==> src/rtl/fixed_to_double_seq.sv <==
// Iterative fixed-point Q(N_BITS_INT.N_BITS_FRAC) to IEEE-754 double converter.
// Round-to-nearest-even, multi-bit-per-cycle normaliser, valid/ready on both sides.
//
// state | meaning
// ------+------------------------------------------------------------
// IDLE  | waiting for in_valid; in_ready high
// ABS   | take magnitude of the latched input, short-cut zero
// NORM  | shift left up to SHIFT_STEP bits per cycle until MSB is set
// ROUND | build exponent/mantissa, round-to-nearest-even, register result
// DONE  | hold out_num/inexact with out_valid until out_ready
module fixed_to_double_seq #(
  parameter int N_BITS_INT  = 32,
  parameter int N_BITS_FRAC = 16,
  parameter int SHIFT_STEP  = 4,
  parameter bit SIGNED      = 1'b1,
  localparam int W          = N_BITS_INT + N_BITS_FRAC
) (
  input  logic         clk,
  input  logic         rst,
  input  logic         in_valid,
  output logic         in_ready,
  input  logic [W-1:0] num,
  output logic         out_valid,
  input  logic         out_ready,
  output logic [63:0]  out_num,
  output logic         inexact
);

  localparam int CW       = $clog2(W + 1);
  localparam int EXP_BASE = 1023 + (W - 1 - N_BITS_FRAC);
  localparam logic [CW-1:0] STEP = CW'(SHIFT_STEP);

  generate
    if (W < 2 || W > 256) begin : g_bad_width
      $error("fixed_to_double_seq: N_BITS_INT+N_BITS_FRAC must be in 2..256");
    end
    if (SHIFT_STEP < 1 || SHIFT_STEP > W) begin : g_bad_step
      $error("fixed_to_double_seq: SHIFT_STEP must be in 1..W");
    end
  endgenerate

  typedef enum logic [2:0] {IDLE, ABS, NORM, ROUND, DONE} state_t;

  state_t        state;
  logic          sign_r;
  logic [W-1:0]  mag;
  logic [CW-1:0] shcnt;

  logic [CW-1:0] lz;
  logic [CW-1:0] step_k;
  logic [W-1:0]  mag_sh;
  logic [W-1:0]  mag_abs;
  logic [W+52:0] padded;
  logic [51:0]   mant;
  logic          guard;
  logic          sticky;
  logic          round_up;
  logic [52:0]   mant_inc;
  logic [51:0]   mant_fin;
  logic [10:0]   exp_c;
  logic [10:0]   exp_fin;

  assign in_ready = (state == IDLE);

  // Leading-zero count of mag and the clamped per-cycle shift amount.
  always_comb begin
    lz = CW'(W);
    for (int i = 0; i < W; i++) begin
      if (mag[i]) lz = CW'(W - 1 - i);
    end
    step_k  = (lz > STEP) ? STEP : lz;
    mag_sh  = mag << step_k;
    mag_abs = sign_r ? (-mag) : mag;
  end

  // Rounding datapath; bits below the hidden bit are left-justified against
  // zero padding so narrow inputs fall out as exact with no special case.
  always_comb begin
    padded   = {mag[W-2:0], 54'd0};
    mant     = padded[W+52 -: 52];
    guard    = padded[W];
    sticky   = |padded[W-1:0];
    round_up = guard && (sticky || mant[0]);
    mant_inc = {1'b0, mant} + 53'd1;
    mant_fin = round_up ? mant_inc[51:0] : mant;
    // Result always lies in 1..2046, so 11-bit modular arithmetic is exact.
    exp_c    = 11'(EXP_BASE) - 11'(shcnt);
    exp_fin  = exp_c + 11'(round_up && mant_inc[52]);
  end

  // Conversion FSM with registered outputs.
  always_ff @(posedge clk or negedge rst) begin
    if (!rst) begin
      state     <= IDLE;
      sign_r    <= 1'b0;
      mag       <= '0;
      shcnt     <= '0;
      out_valid <= 1'b0;
      out_num   <= 64'd0;
      inexact   <= 1'b0;
    end else begin
      case (state)
        IDLE: begin
          if (in_valid) begin
            sign_r <= SIGNED ? num[W-1] : 1'b0;
            mag    <= num;
            state  <= ABS;
          end
        end
        ABS: begin
          if (mag_abs == '0) begin
            out_num   <= 64'd0;
            inexact   <= 1'b0;
            out_valid <= 1'b1;
            state     <= DONE;
          end else begin
            mag   <= mag_abs;
            shcnt <= '0;
            state <= NORM;
          end
        end
        NORM: begin
          mag   <= mag_sh;
          shcnt <= shcnt + step_k;
          if (mag_sh[W-1]) state <= ROUND;
        end
        ROUND: begin
          out_num   <= {sign_r, exp_fin, mant_fin};
          inexact   <= guard | sticky;
          out_valid <= 1'b1;
          state     <= DONE;
        end
        DONE: begin
          if (out_ready) begin
            out_valid <= 1'b0;
            state     <= IDLE;
          end
        end
        default: state <= IDLE;
      endcase
    end
  end

endmodule

==> config.mk <==
export PLATFORM = asap7
export DESIGN_NAME = fixed_to_double_seq
export DESIGN_NICKNAME = d
export VERILOG_FILES = /design/src/rtl/fixed_to_double_seq.sv
export SDC_FILE = /design/constraint.sdc
export NUM_CORES = 1
export LEC_CHECK = 0
export ABC_AREA = 1
export BUFFER_PORTS_ARGS = -buffer_cell BUFx2_ASAP7_75t_R
export CORE_UTILIZATION = 57
export CORNER = WC
export CTS_CLUSTER_SIZE = 25
export DETAILED_ROUTE_END_ITERATION = 8
export HOLD_SLACK_MARGIN = 10.0
export PLACE_DENSITY = 0.79
export RECOVER_POWER = 100
export SLEW_MARGIN = 20
export SYNTH_ARGS = -nofsm -noshare
export SYNTH_HDL_FRONTEND = slang
export SYNTH_SLANG_ARGS = --single-unit
==> constraint.sdc <==
# times in ps, capacitances in fF
create_clock -name clk -period 2770 [get_ports clk]
set_input_delay 138.5 -clock clk [delete_from_list [all_inputs] [get_ports clk]]
set_output_delay 138.5 -clock clk [all_outputs]
set_load 3 [all_outputs]
==> reports/qor.csv, run 1 <==
metric,value,unit
run status,finished with violations,
failing checks,"capacitance limit, slew limit",
Core Footprint,249,sq um
Fin Hold WS,41.9,ps
Syn-to-layout area delta,7.42,%
xor/xnor share of the synthesized area,0.0494,
Placer Congestion,0.642,
Post-CTS Setup Inserts,0,
worst skew pair latency,124,ps
Slew @ Worst Pin,872,ps
Int Pwr,205,uW
unrepaired setup endpoints after global routing,false,
# setup viols final,0,
most frequent cells in the layout,"161 x INVx1, 129 x BUFx2, 128 x AOI21x1",
via count,11274,
power share of the sequential group,0.213,
Final ANT Viol Nets,0,
H-tree levels,4,
fillcell total,1335,
share of layout cells above drive strength 1,0.257,
Yosys warnings,1,
Pre-antenna DRT Iters,4,
sequential share of the synthesized area,0.298,
Mapped Cells,1179,
largest fanout on the critical path,42,
FP Rows,58,
I/O Pins,119,
Sw Ratio,0.509,
peak supply drop,1250,uV
Psw,214,uW
CTS tree,built,
# nets final,1346,
post_cts resized,0,
simple logic cell fraction of the synthesized area,0.182,
DIE AREA,324,sq um
Synth async-reset ratio,1.00,
global-route wire length before repair,5360,um
PwrDens,2680,nW/um^2
Worst slew margin,-1.72,
Antenna diodes,0,
Highest Clock Rate,608,MHz
Worst Hold Class,in -> reg,
register bit total from synthesis,115,
post-synth top area share,0.298,
Setup crit end kind,flip-flop,
Root Driver,BUFx4,
port bufs,112,
Crit path arrival time,1732,ps
Routed wire per std cell,2.46,um
largest area contributor in the netlist,DFFASRHQNx1,
Critical Path RT,2858,ps
clock buffer depth,2,
final hold viol count,0,
"Slew Viols, Final",194,
Netlist cell types,39,
Area contributors post-synth,"DFFASRHQNx1 30%, AOI21x1 10%, BUFx2 7.2%",
"most common cell after layout, fill and taps aside",INVx1,
Post-synth top flop,DFFASRHQNx1,
Max Clock Skew,8.40,ps
clock sink total,115,
Synth Area per Inst,0.124,sq um
Post-CTS Hold Buffers,0,
min cycle time layout,1644,ps
LEAKAGE,1.45,uW
Post-Route Setup TNS,0,ps
Logic pwr share,0.687,
Multi-input gate area,82.3,sq um
DRT iter0 DRCs,250,
Overall Global Routing Usage,0.130,
Initial Util,0.586,
vias in the first global route,9861,
combinational family with the most area after synthesis,compound AO/OA/AOI/OAI gates,
DRC,0,
Post-Route WL,3500,um
post-synthesis adder-cell area fraction,0.00279,
mapped cell area,146,sq um
largest net degree at the start of global routing,72,
Die Y,18.0,um
TritonCTS Buffers,17,
clock share of power,0.100,
DP HPWL,2610,um
vias per cell,7.93,
die width,18.0,um
sequential cell area,43.6,sq um
grt total ovfl,0,
final period utilization,0.594,
Setup Crit Path Kind,reg -> reg,
"Clk pin slew, worst setup/hold paths",23,ps
Max-Cap Viols,1,
crit start category,flip-flop,
area fraction in compound gates after synthesis,0.331,
-- Yosys cell counts, types with 5 or more instances --
master / count
AND3x1: 28
DFFASRHQNx1: 115
AO21x1: 45
NAND2x2: 9
OR3x1: 9
NAND2x1: 112
NOR2x1: 21
INVx1: 158
AND2x2: 85
OA21x2: 20
AOI22x1: 71
AO32x1: 62
AND4x1: 5
XOR2x2: 43
AOI21x1: 128
BUFx2: 144
OAI21x1: 73
-- layer usage --
metal | GRT usage | wire length [um] | vias up
M5 | 0.0264 | 85 | 0
M4 | 0.0336 | 483 | 96
M6 | 0 | 0 | 0
M7 | 0 | 0 | -
M3 | 0.258 | 1710 | 982
M2 | 0.320 | 1210 | 6187
M1 | - | - | 4009
-- registers in the layout (all words and copies together) (netlist names) --
| register | count |
|---|---|
| shcnt | 6 |
| sign_r | 1 |
| out_valid | 1 |
| state | 3 |
| mag | 48 |
| out_num | 56 |
-- power by group through the flow --
stage / logic (uW) / registers, uW / clock network (uW)
6_report: 289 / 89.7 / 42.0
2_1_floorplan: 270 / 77.9 / 0
5_1_grt: 301 / 90.9 / 43.5
4_1_cts: 281 / 89.1 / 42.3
3_3_place_gp: 275 / 89.6 / 0
3_5_place_dp: 280 / 90.0 / 0
-- worst max-delay path, cell delays in order (launching register included) --
cell and delay [ps]:
DFFASRHQNx1 125, AND2x4 46, INVx1 26, NOR2x2 25
AND3x1 57, AND4x1 67, INVx1 20, OR4x1 74
NOR2x2 28, AND2x2 41, INVx1 18, OR4x1 70
NOR2x2 25, AND2x2 42, AND3x1 48, AOI21x1 22
XOR2x2 57, INVx1 14, AND3x1 38, NAND2x1 14
OR3x1 49, OAI21x1 34, AO21x1 120, INVx1 360
NAND2x1 105, AOI21x1 39, AOI21x1 23
-- metrics by stage --
step	cells	cell area (sq um)	setup WS, ps	total power, uW	util
floorplan	1298	151	1733	347	-
global placement	1383	151	1551	365	0.607
detailed placement	1387	152	1529	370	0.610
CTS	1419	157	1520	412	0.630
global route	1421	157	1084	435	0.629
finish	1421	157	1126	420	0.629
-- path summary, 6_finish.rpt --
check                                          end  slack (ps)  depth (start not counted)                     from
min                             mag[0]$_DFFE_PN0P_          42                          3                   num[0]
max reg2reg                    mag[38]$_DFFE_PN0P_        1126                         26       mag[0]$_DFFE_PN0P_
min in group asynchronous   out_num[8]$_DFFE_PN0P_         124                          1                      rst
max                            mag[38]$_DFFE_PN0P_        1126                         26       mag[0]$_DFFE_PN0P_
min reg2reg                out_num[44]$_DFFE_PN0P_          98                          2  out_num[44]$_DFFE_PN0P_
max in group asynchronous      mag[33]$_DFFE_PN0P_        2317                          2                      rst
-- layout make-up --
cell class,count,share of cell area
Clock buffer,19,0.0230
Clock inverter,13,0.00929
Inverter,162,0.0453
Multi-Input combinational cell,742,0.524
Sequential cell,115,0.278
Tap cell,116,0.0216
Tie cell,121,0.0337
Timing Repair Buffer,133,0.0649
-- cells by family after synthesis --
logic type / count (synthesis)
compound gates: 408
xor+xnor: 45
fa+ha+maj: 2
buf+inv: 320
flops: 115
other cells: 2
simple gates: 287
Note: power is estimated with default switching activity, not from simulation.
==> run 2: changes to the inputs <==
--- a/config.mk
+++ b/config.mk
@@ -5,14 +5,14 @@
 export SDC_FILE = /design/constraint.sdc
 export NUM_CORES = 1
 export LEC_CHECK = 0
-export ABC_AREA = 1
+export ABC_AREA = 0
 export BUFFER_PORTS_ARGS = -buffer_cell BUFx2_ASAP7_75t_R
 export CORE_UTILIZATION = 57
 export CORNER = WC
 export CTS_CLUSTER_SIZE = 25
 export DETAILED_ROUTE_END_ITERATION = 8
 export HOLD_SLACK_MARGIN = 10.0
-export PLACE_DENSITY = 0.79
+export PLACE_DENSITY = 0.8
 export RECOVER_POWER = 100
 export SLEW_MARGIN = 20
 export SYNTH_ARGS = -nofsm -noshare
==> constraint.sdc (replaced) <==
# times in ps, capacitances in fF
create_clock -name clk -period 1715 [get_ports clk]
set_input_delay 85.75 -clock clk [delete_from_list [all_inputs] [get_ports clk]]
set_output_delay 85.75 -clock clk [all_outputs]
set_load 3 [all_outputs]
==> reports/qor.csv, run 2 <==
metric,value,unit
Worst Hold Class,in -> reg,
Core Footprint,224,sq um
R2R depth,10,
Critical Path RT,1826,ps
biggest regs,"out_num x56, mag x48, shcnt x6",
Initial Util,0.583,
DRC,0,
crit-path cells,AND4x1 -> AND4x1 -> AND4x1 -> OA21x2 -> OA211x2 -> AND5x1 -> AND4x1 -> NOR2x1 -> BUFx2 -> OA221x2,
DP HPWL,2230,um
"most common cell after layout, fill and taps aside",BUFx2,
largest fanout on the critical path,26,
Antenna diodes,0,
Post-Route Setup TNS,0,ps
Max-Cap Viols,0,
post-route insts no fill,1265,
"Design Area, Final",145,sq um
# setup viols final,0,
via count,10875,
most frequent cell after synthesis,INVx1,
Die Y,17.1,um
placed insts,1225,
most flop-heavy register,out_num,
Yosys warnings,1,
CP dominant cell by count,AND4x1,
largest net degree at the start of global routing,67,
max layer used,M5,
die width,17.1,um
Netlist cell types,45,
largest area contributor in the netlist,DFFASRHQNx1,
clock buffer depth,2,
port bufs,112,
Routed wire per std cell,2.51,um
failing checks,slew limit,
worst skew pair latency,126,ps
Setup crit end kind,flip-flop,
WL M3,1560,um
"Clk pin slew, worst setup/hold paths",22,ps
most frequent cells in the layout,"135 x BUFx2, 125 x INVx1, 115 x DFFASRHQNx1, 115 x TIEHIx1, 98 x OA21x2",
TritonCTS Buffers,17,
Syn-to-layout area delta,11.0,%
clock sink total,115,
Overall Global Routing Usage,0.126,
peak supply drop,1350,uV
sequential share of the synthesized area,0.334,
Pre-antenna DRT Iters,6,
Post-Route WL,3170,um
vias in the first global route,9256,
FP Rows,55,
I/O Pins,119,
RR Startpoint,mag[5]$_DFFE_PN0P_,
Max Clock Skew,8.66,ps
WL M4,483,um
Synth async-reset ratio,1.00,
Highest Clock Rate,839,MHz
DRT iter0 DRCs,465,
final hold viol count,0,
Reg-to-Reg End,mag[47]$_DFFE_PN0P_,
Crit path arrival time,1304,ps
PwrDens,3820,nW/um^2
R2R Setup Slk,522,ps
crit path to,mag[47]$_DFFE_PN0P_,
fillcell total,1189,
placed cell areas,139,sq um
min cycle time layout,1193,ps
vias per cell,8.60,
grt total ovfl,0,
max reg flops,56,
Post-synth top cells,"125 x INVx1, 115 x DFFASRHQNx1, 98 x OA21x2, 96 x BUFx2, 93 x AO21x1",
Worst slew margin,-0.462,
# nets final,1196,
M2 wire length,1030,um
share of layout cells above drive strength 1,0.332,
Post-synth top flop,DFFASRHQNx1,
post_cts resized,0,
Slew @ Worst Pin,468,ps
run status,finished with violations,
DIE AREA,294,sq um
unrepaired setup endpoints after global routing,false,
Final ANT Viol Nets,0,
post-synth top area share,0.334,
CTS tree,built,
LEAKAGE,1.43,uW
Root Driver,BUFx4,
Placer Congestion,0.623,
mapped cell area,131,sq um
Area contributors post-synth,"DFFASRHQNx1 33%, OA21x2 7.7%, AO21x1 6.2%",
H-tree levels,4,
register bit total from synthesis,115,
Setup Crit Path Kind,reg -> reg,
crit start category,flip-flop,
global-route wire length before repair,4880,um
slowest CP cell,NOR2x1,
Mapped Cells,983,
"Slew Viols, Final",67,
max incr delay on CP,197,ps
final period utilization,0.695,
Worst Setup SP,mag[5]$_DFFE_PN0P_,
Synth Area per Inst,0.133,sq um
run 2: metal layers:
metal | vias up | track usage
M4 | 145 | 0.0320
M1 | 3812 | -
M3 | 1147 | 0.252
M6 | 0 | 0
M7 | - | 0
M5 | 0 | 0.0290
M2 | 5771 | 0.305
run 2: through the flow:
| step | hold WS [ps] | util | setup WS (ps) | power [uW] |
|---|---|---|---|---|
| after floorplan | 57.5 | - | 995 | 439 |
| after global placement | 81.5 | 0.619 | 762 | 466 |
| after detailed placement | 83.2 | 0.621 | 751 | 470 |
| after CTS | 18.5 | 0.647 | 743 | 547 |
| after global routing | 20.7 | 0.647 | 494 | 569 |
| final | 23.8 | 0.647 | 522 | 553 |
run 2: cell type report:
type	instances	area (sq um)	share of cell area
tie	121	5.29	0.0365
multi-input combinational	625	71.4	0.493
clock inverter	4	0.335	0.00232
inverter	125	5.47	0.0377
timing repair buffer	137	10.3	0.0712
clock buffer	28	5.26	0.0363
sequential	115	43.6	0.301
tap	110	3.21	0.0221
run 2: how the worst min path moves through the flow:
stage / startpoint / to / slack, ps / cells past startpoint
after global routing: num[47] / sign_r$_DFFE_PN0P_ / 21 / 3
final: num[47] / sign_r$_DFFE_PN0P_ / 24 / 3
after CTS: rst / out_num[17]$_DFFE_PN0P_ / 19 / 2
after floorplan: rst / mag[0]$_DFFE_PN0P_ / 58 / 0
after global placement: out_num[53]$_DFFE_PN0P_ / out_num[53]$_DFFE_PN0P_ / 81 / 1
after detailed placement: out_num[57]$_DFFE_PN0P_ / out_num[57]$_DFFE_PN0P_ / 83 / 1
run 2: kinds of logic (layout without fill, tap and decap cells):
kind of cell / count (synthesis) / count (layout) / synth area share
AO/OA/AOI/OAI: 377 / 377 / 0.343
buffers and inverters: 241 / 294 / 0.118
flip-flops: 115 / 115 / 0.334
other: 2 / 121 / 0.000670
XOR/XNOR: 37 / 37 / 0.0455
AND/OR/NAND/NOR: 208 / 208 / 0.154
adder cells (fa/ha/maj): 3 / 3 / 0.00413
run 2: critical path, delay by kind of cell, from the launching register on:
kind            cells  cell delay [ps]
flops               1              137
compound gates      3              172
simple gates        6              714
buf+inv             1              128
run 2: repair_timing:
item                                   in CTS  in global routing
endpoints found under the hold margin      67                  3
setup buffers                               0                  0
hold buffers                                3                  1
run 2: where the power goes:
part           switching, uW  leakage [uW]  internal [uW]
Combinational            166          1.06            170
Clock                   26.4         0.112           49.8
Sequential              43.9         0.263           95.6
Total                    236          1.43            316
==> run 3: changes to the inputs <==
==> constraint.sdc (replaced) <==
# times in ps, capacitances in fF
create_clock -name clk -period 1180 [get_ports clk]
set_input_delay 59 -clock clk [delete_from_list [all_inputs] [get_ports clk]]
set_output_delay 59 -clock clk [all_outputs]
set_load 3 [all_outputs]
==> reports/qor.csv, run 3 (synthesis gave the netlist of run 2 again) <==
metric,value,unit
final hold viol count,0,
final period utilization,0.864,
Final ANT Viol Nets,0,
Crit path arrival time,1135,ps
"Slew Viols, Final",0,
placed cell areas,139,sq um
clock sink total,115,
Placer Congestion,0.631,
largest net degree at the start of global routing,62,
Max Clock Skew,8.55,ps
# nets final,1204,
Die Y,17.1,um
Highest Clock Rate,980,MHz
Worst Hold Class,in -> reg,
largest fanout on the critical path,27,
vias per cell,8.60,
share of layout cells above drive strength 1,0.339,
Setup crit end kind,flip-flop,
biggest regs,"out_num x56, mag x48, shcnt x6",
Syn-to-layout area delta,11.6,%
Hold Startpoint,in_valid,
PwrDens,5530,nW/um^2
max reg flops,56,
clock buffer depth,2,
"Clk pin slew, worst setup/hold paths",22,ps
min cycle time layout,1020,ps
most frequent cells in the layout,"139 x BUFx2, 125 x INVx1, 115 x DFFASRHQNx1, 115 x TIEHIx1, 98 x OA21x2",
DRT iter0 DRCs,365,
hold path depth,5,
placed insts,1225,
FP Rows,55,
hold path endpoint,state[0]$_DFFE_PN0P_,
Core Footprint,224,sq um
run status,completed,
R2R Setup Slk,160,ps
port bufs,112,
DRC,0,
via count,10946,
DP HPWL,2250,um
Post-CTS Hold Buffers,14,
Antenna diodes,0,
TritonCTS Buffers,17,
Overall Global Routing Usage,0.131,
I/O Pins,119,
most flop-heavy register,out_num,
worst skew pair latency,128,ps
fillcell total,1175,
Max-Cap Viols,0,
global-route wire length before repair,5070,um
grt total ovfl,0,
post-route insts no fill,1273,
die width,17.1,um
H-tree levels,4,
Reg-to-Reg End,mag[0]$_DFFE_PN0P_,
Initial Util,0.583,
LEAKAGE,1.44,uW
vias in the first global route,9495,
CTS tree,built,
Pre-antenna DRT Iters,4,
Post-Route Setup TNS,0,ps
crit start category,flip-flop,
Routed wire per std cell,2.58,um
Critical Path RT,1295,ps
Design Power,806,uW
Fin Hold WS,19.0,ps
"Design Area, Final",146,sq um
Slew @ Worst Pin,316,ps
"most common cell after layout, fill and taps aside",BUFx2,
RR Startpoint,mag[1]$_DFFE_PN0P_,
Worst slew margin,0.0132,
Setup Crit Path Kind,reg -> reg,
unrepaired setup endpoints after global routing,false,
peak supply drop,1840,uV
# setup viols final,0,
DIE AREA,294,sq um
R2R depth,10,
Post-CTS Setup Inserts,0,
Post-Route WL,3280,um
Root Driver,BUFx4,
## run 3: cell count changes in the layout (fill, tap and decap cells not counted), sizes merged
cell | before | now
BUF | 165 | 169
INV | 129 | 133
## run 3: final cells by class
class | instances | area (sq um) | area share
clock inverter | 8 | 0.714 | 0.00491
tap | 110 | 3.21 | 0.0220
inverter | 125 | 5.47 | 0.0375
tie | 121 | 5.29 | 0.0363
sequential | 115 | 43.6 | 0.299
clock buffer | 24 | 4.77 | 0.0327
timing repair buffer | 145 | 11.1 | 0.0764
multi-input combinational | 625 | 71.5 | 0.491
## run 3: power by group
group          leakage (uW)  switching, uW  internal (uW)  total [uW]
Sequential            0.263           62.0            139         201
Combinational          1.07            245            249         494
Clock                 0.110           41.5           68.4         110
## run 3: worst max-delay path, stage by stage, from the launching register on
cell and delay, ps:
DFFASRHQNx1 124, AND4x1 77, AND4x1 128, AND4x1 98
OA21x2 47, OA211x2 41, AND5x1 64, AND4x2 121
NOR2x2 107, BUFx2 110, AO32x1 68
## run 3: stage by stage
stage	util	setup slack, ps
floorplan	-	460
global placement	0.619	247
detailed placement	0.621	232
CTS	0.650	226
global route	0.651	144
finish	0.651	160
## run 3: how the worst max path moves through the flow
stage               depth (start not counted)  slack (ps)          startpoint             endpoint
global route                               10         144  mag[1]$_DFFE_PN0P_   mag[0]$_DFFE_PN0P_
finish                                     10         160  mag[1]$_DFFE_PN0P_   mag[0]$_DFFE_PN0P_
global placement                           10         247  mag[5]$_DFFE_PN0P_   mag[0]$_DFFE_PN0P_
detailed placement                         10         232  mag[1]$_DFFE_PN0P_   mag[0]$_DFFE_PN0P_
floorplan                                  12         460  mag[0]$_DFFE_PN0P_  mag[13]$_DFFE_PN0P_
CTS                                        10         226  mag[1]$_DFFE_PN0P_   mag[0]$_DFFE_PN0P_
## run 3: per-layer routing
layer  wire length [um]  GRT usage
M2                 1050      0.303
M3                 1630      0.268
M4                  495     0.0390
M5                  104     0.0315
M6                    0          0
M7                    0          0
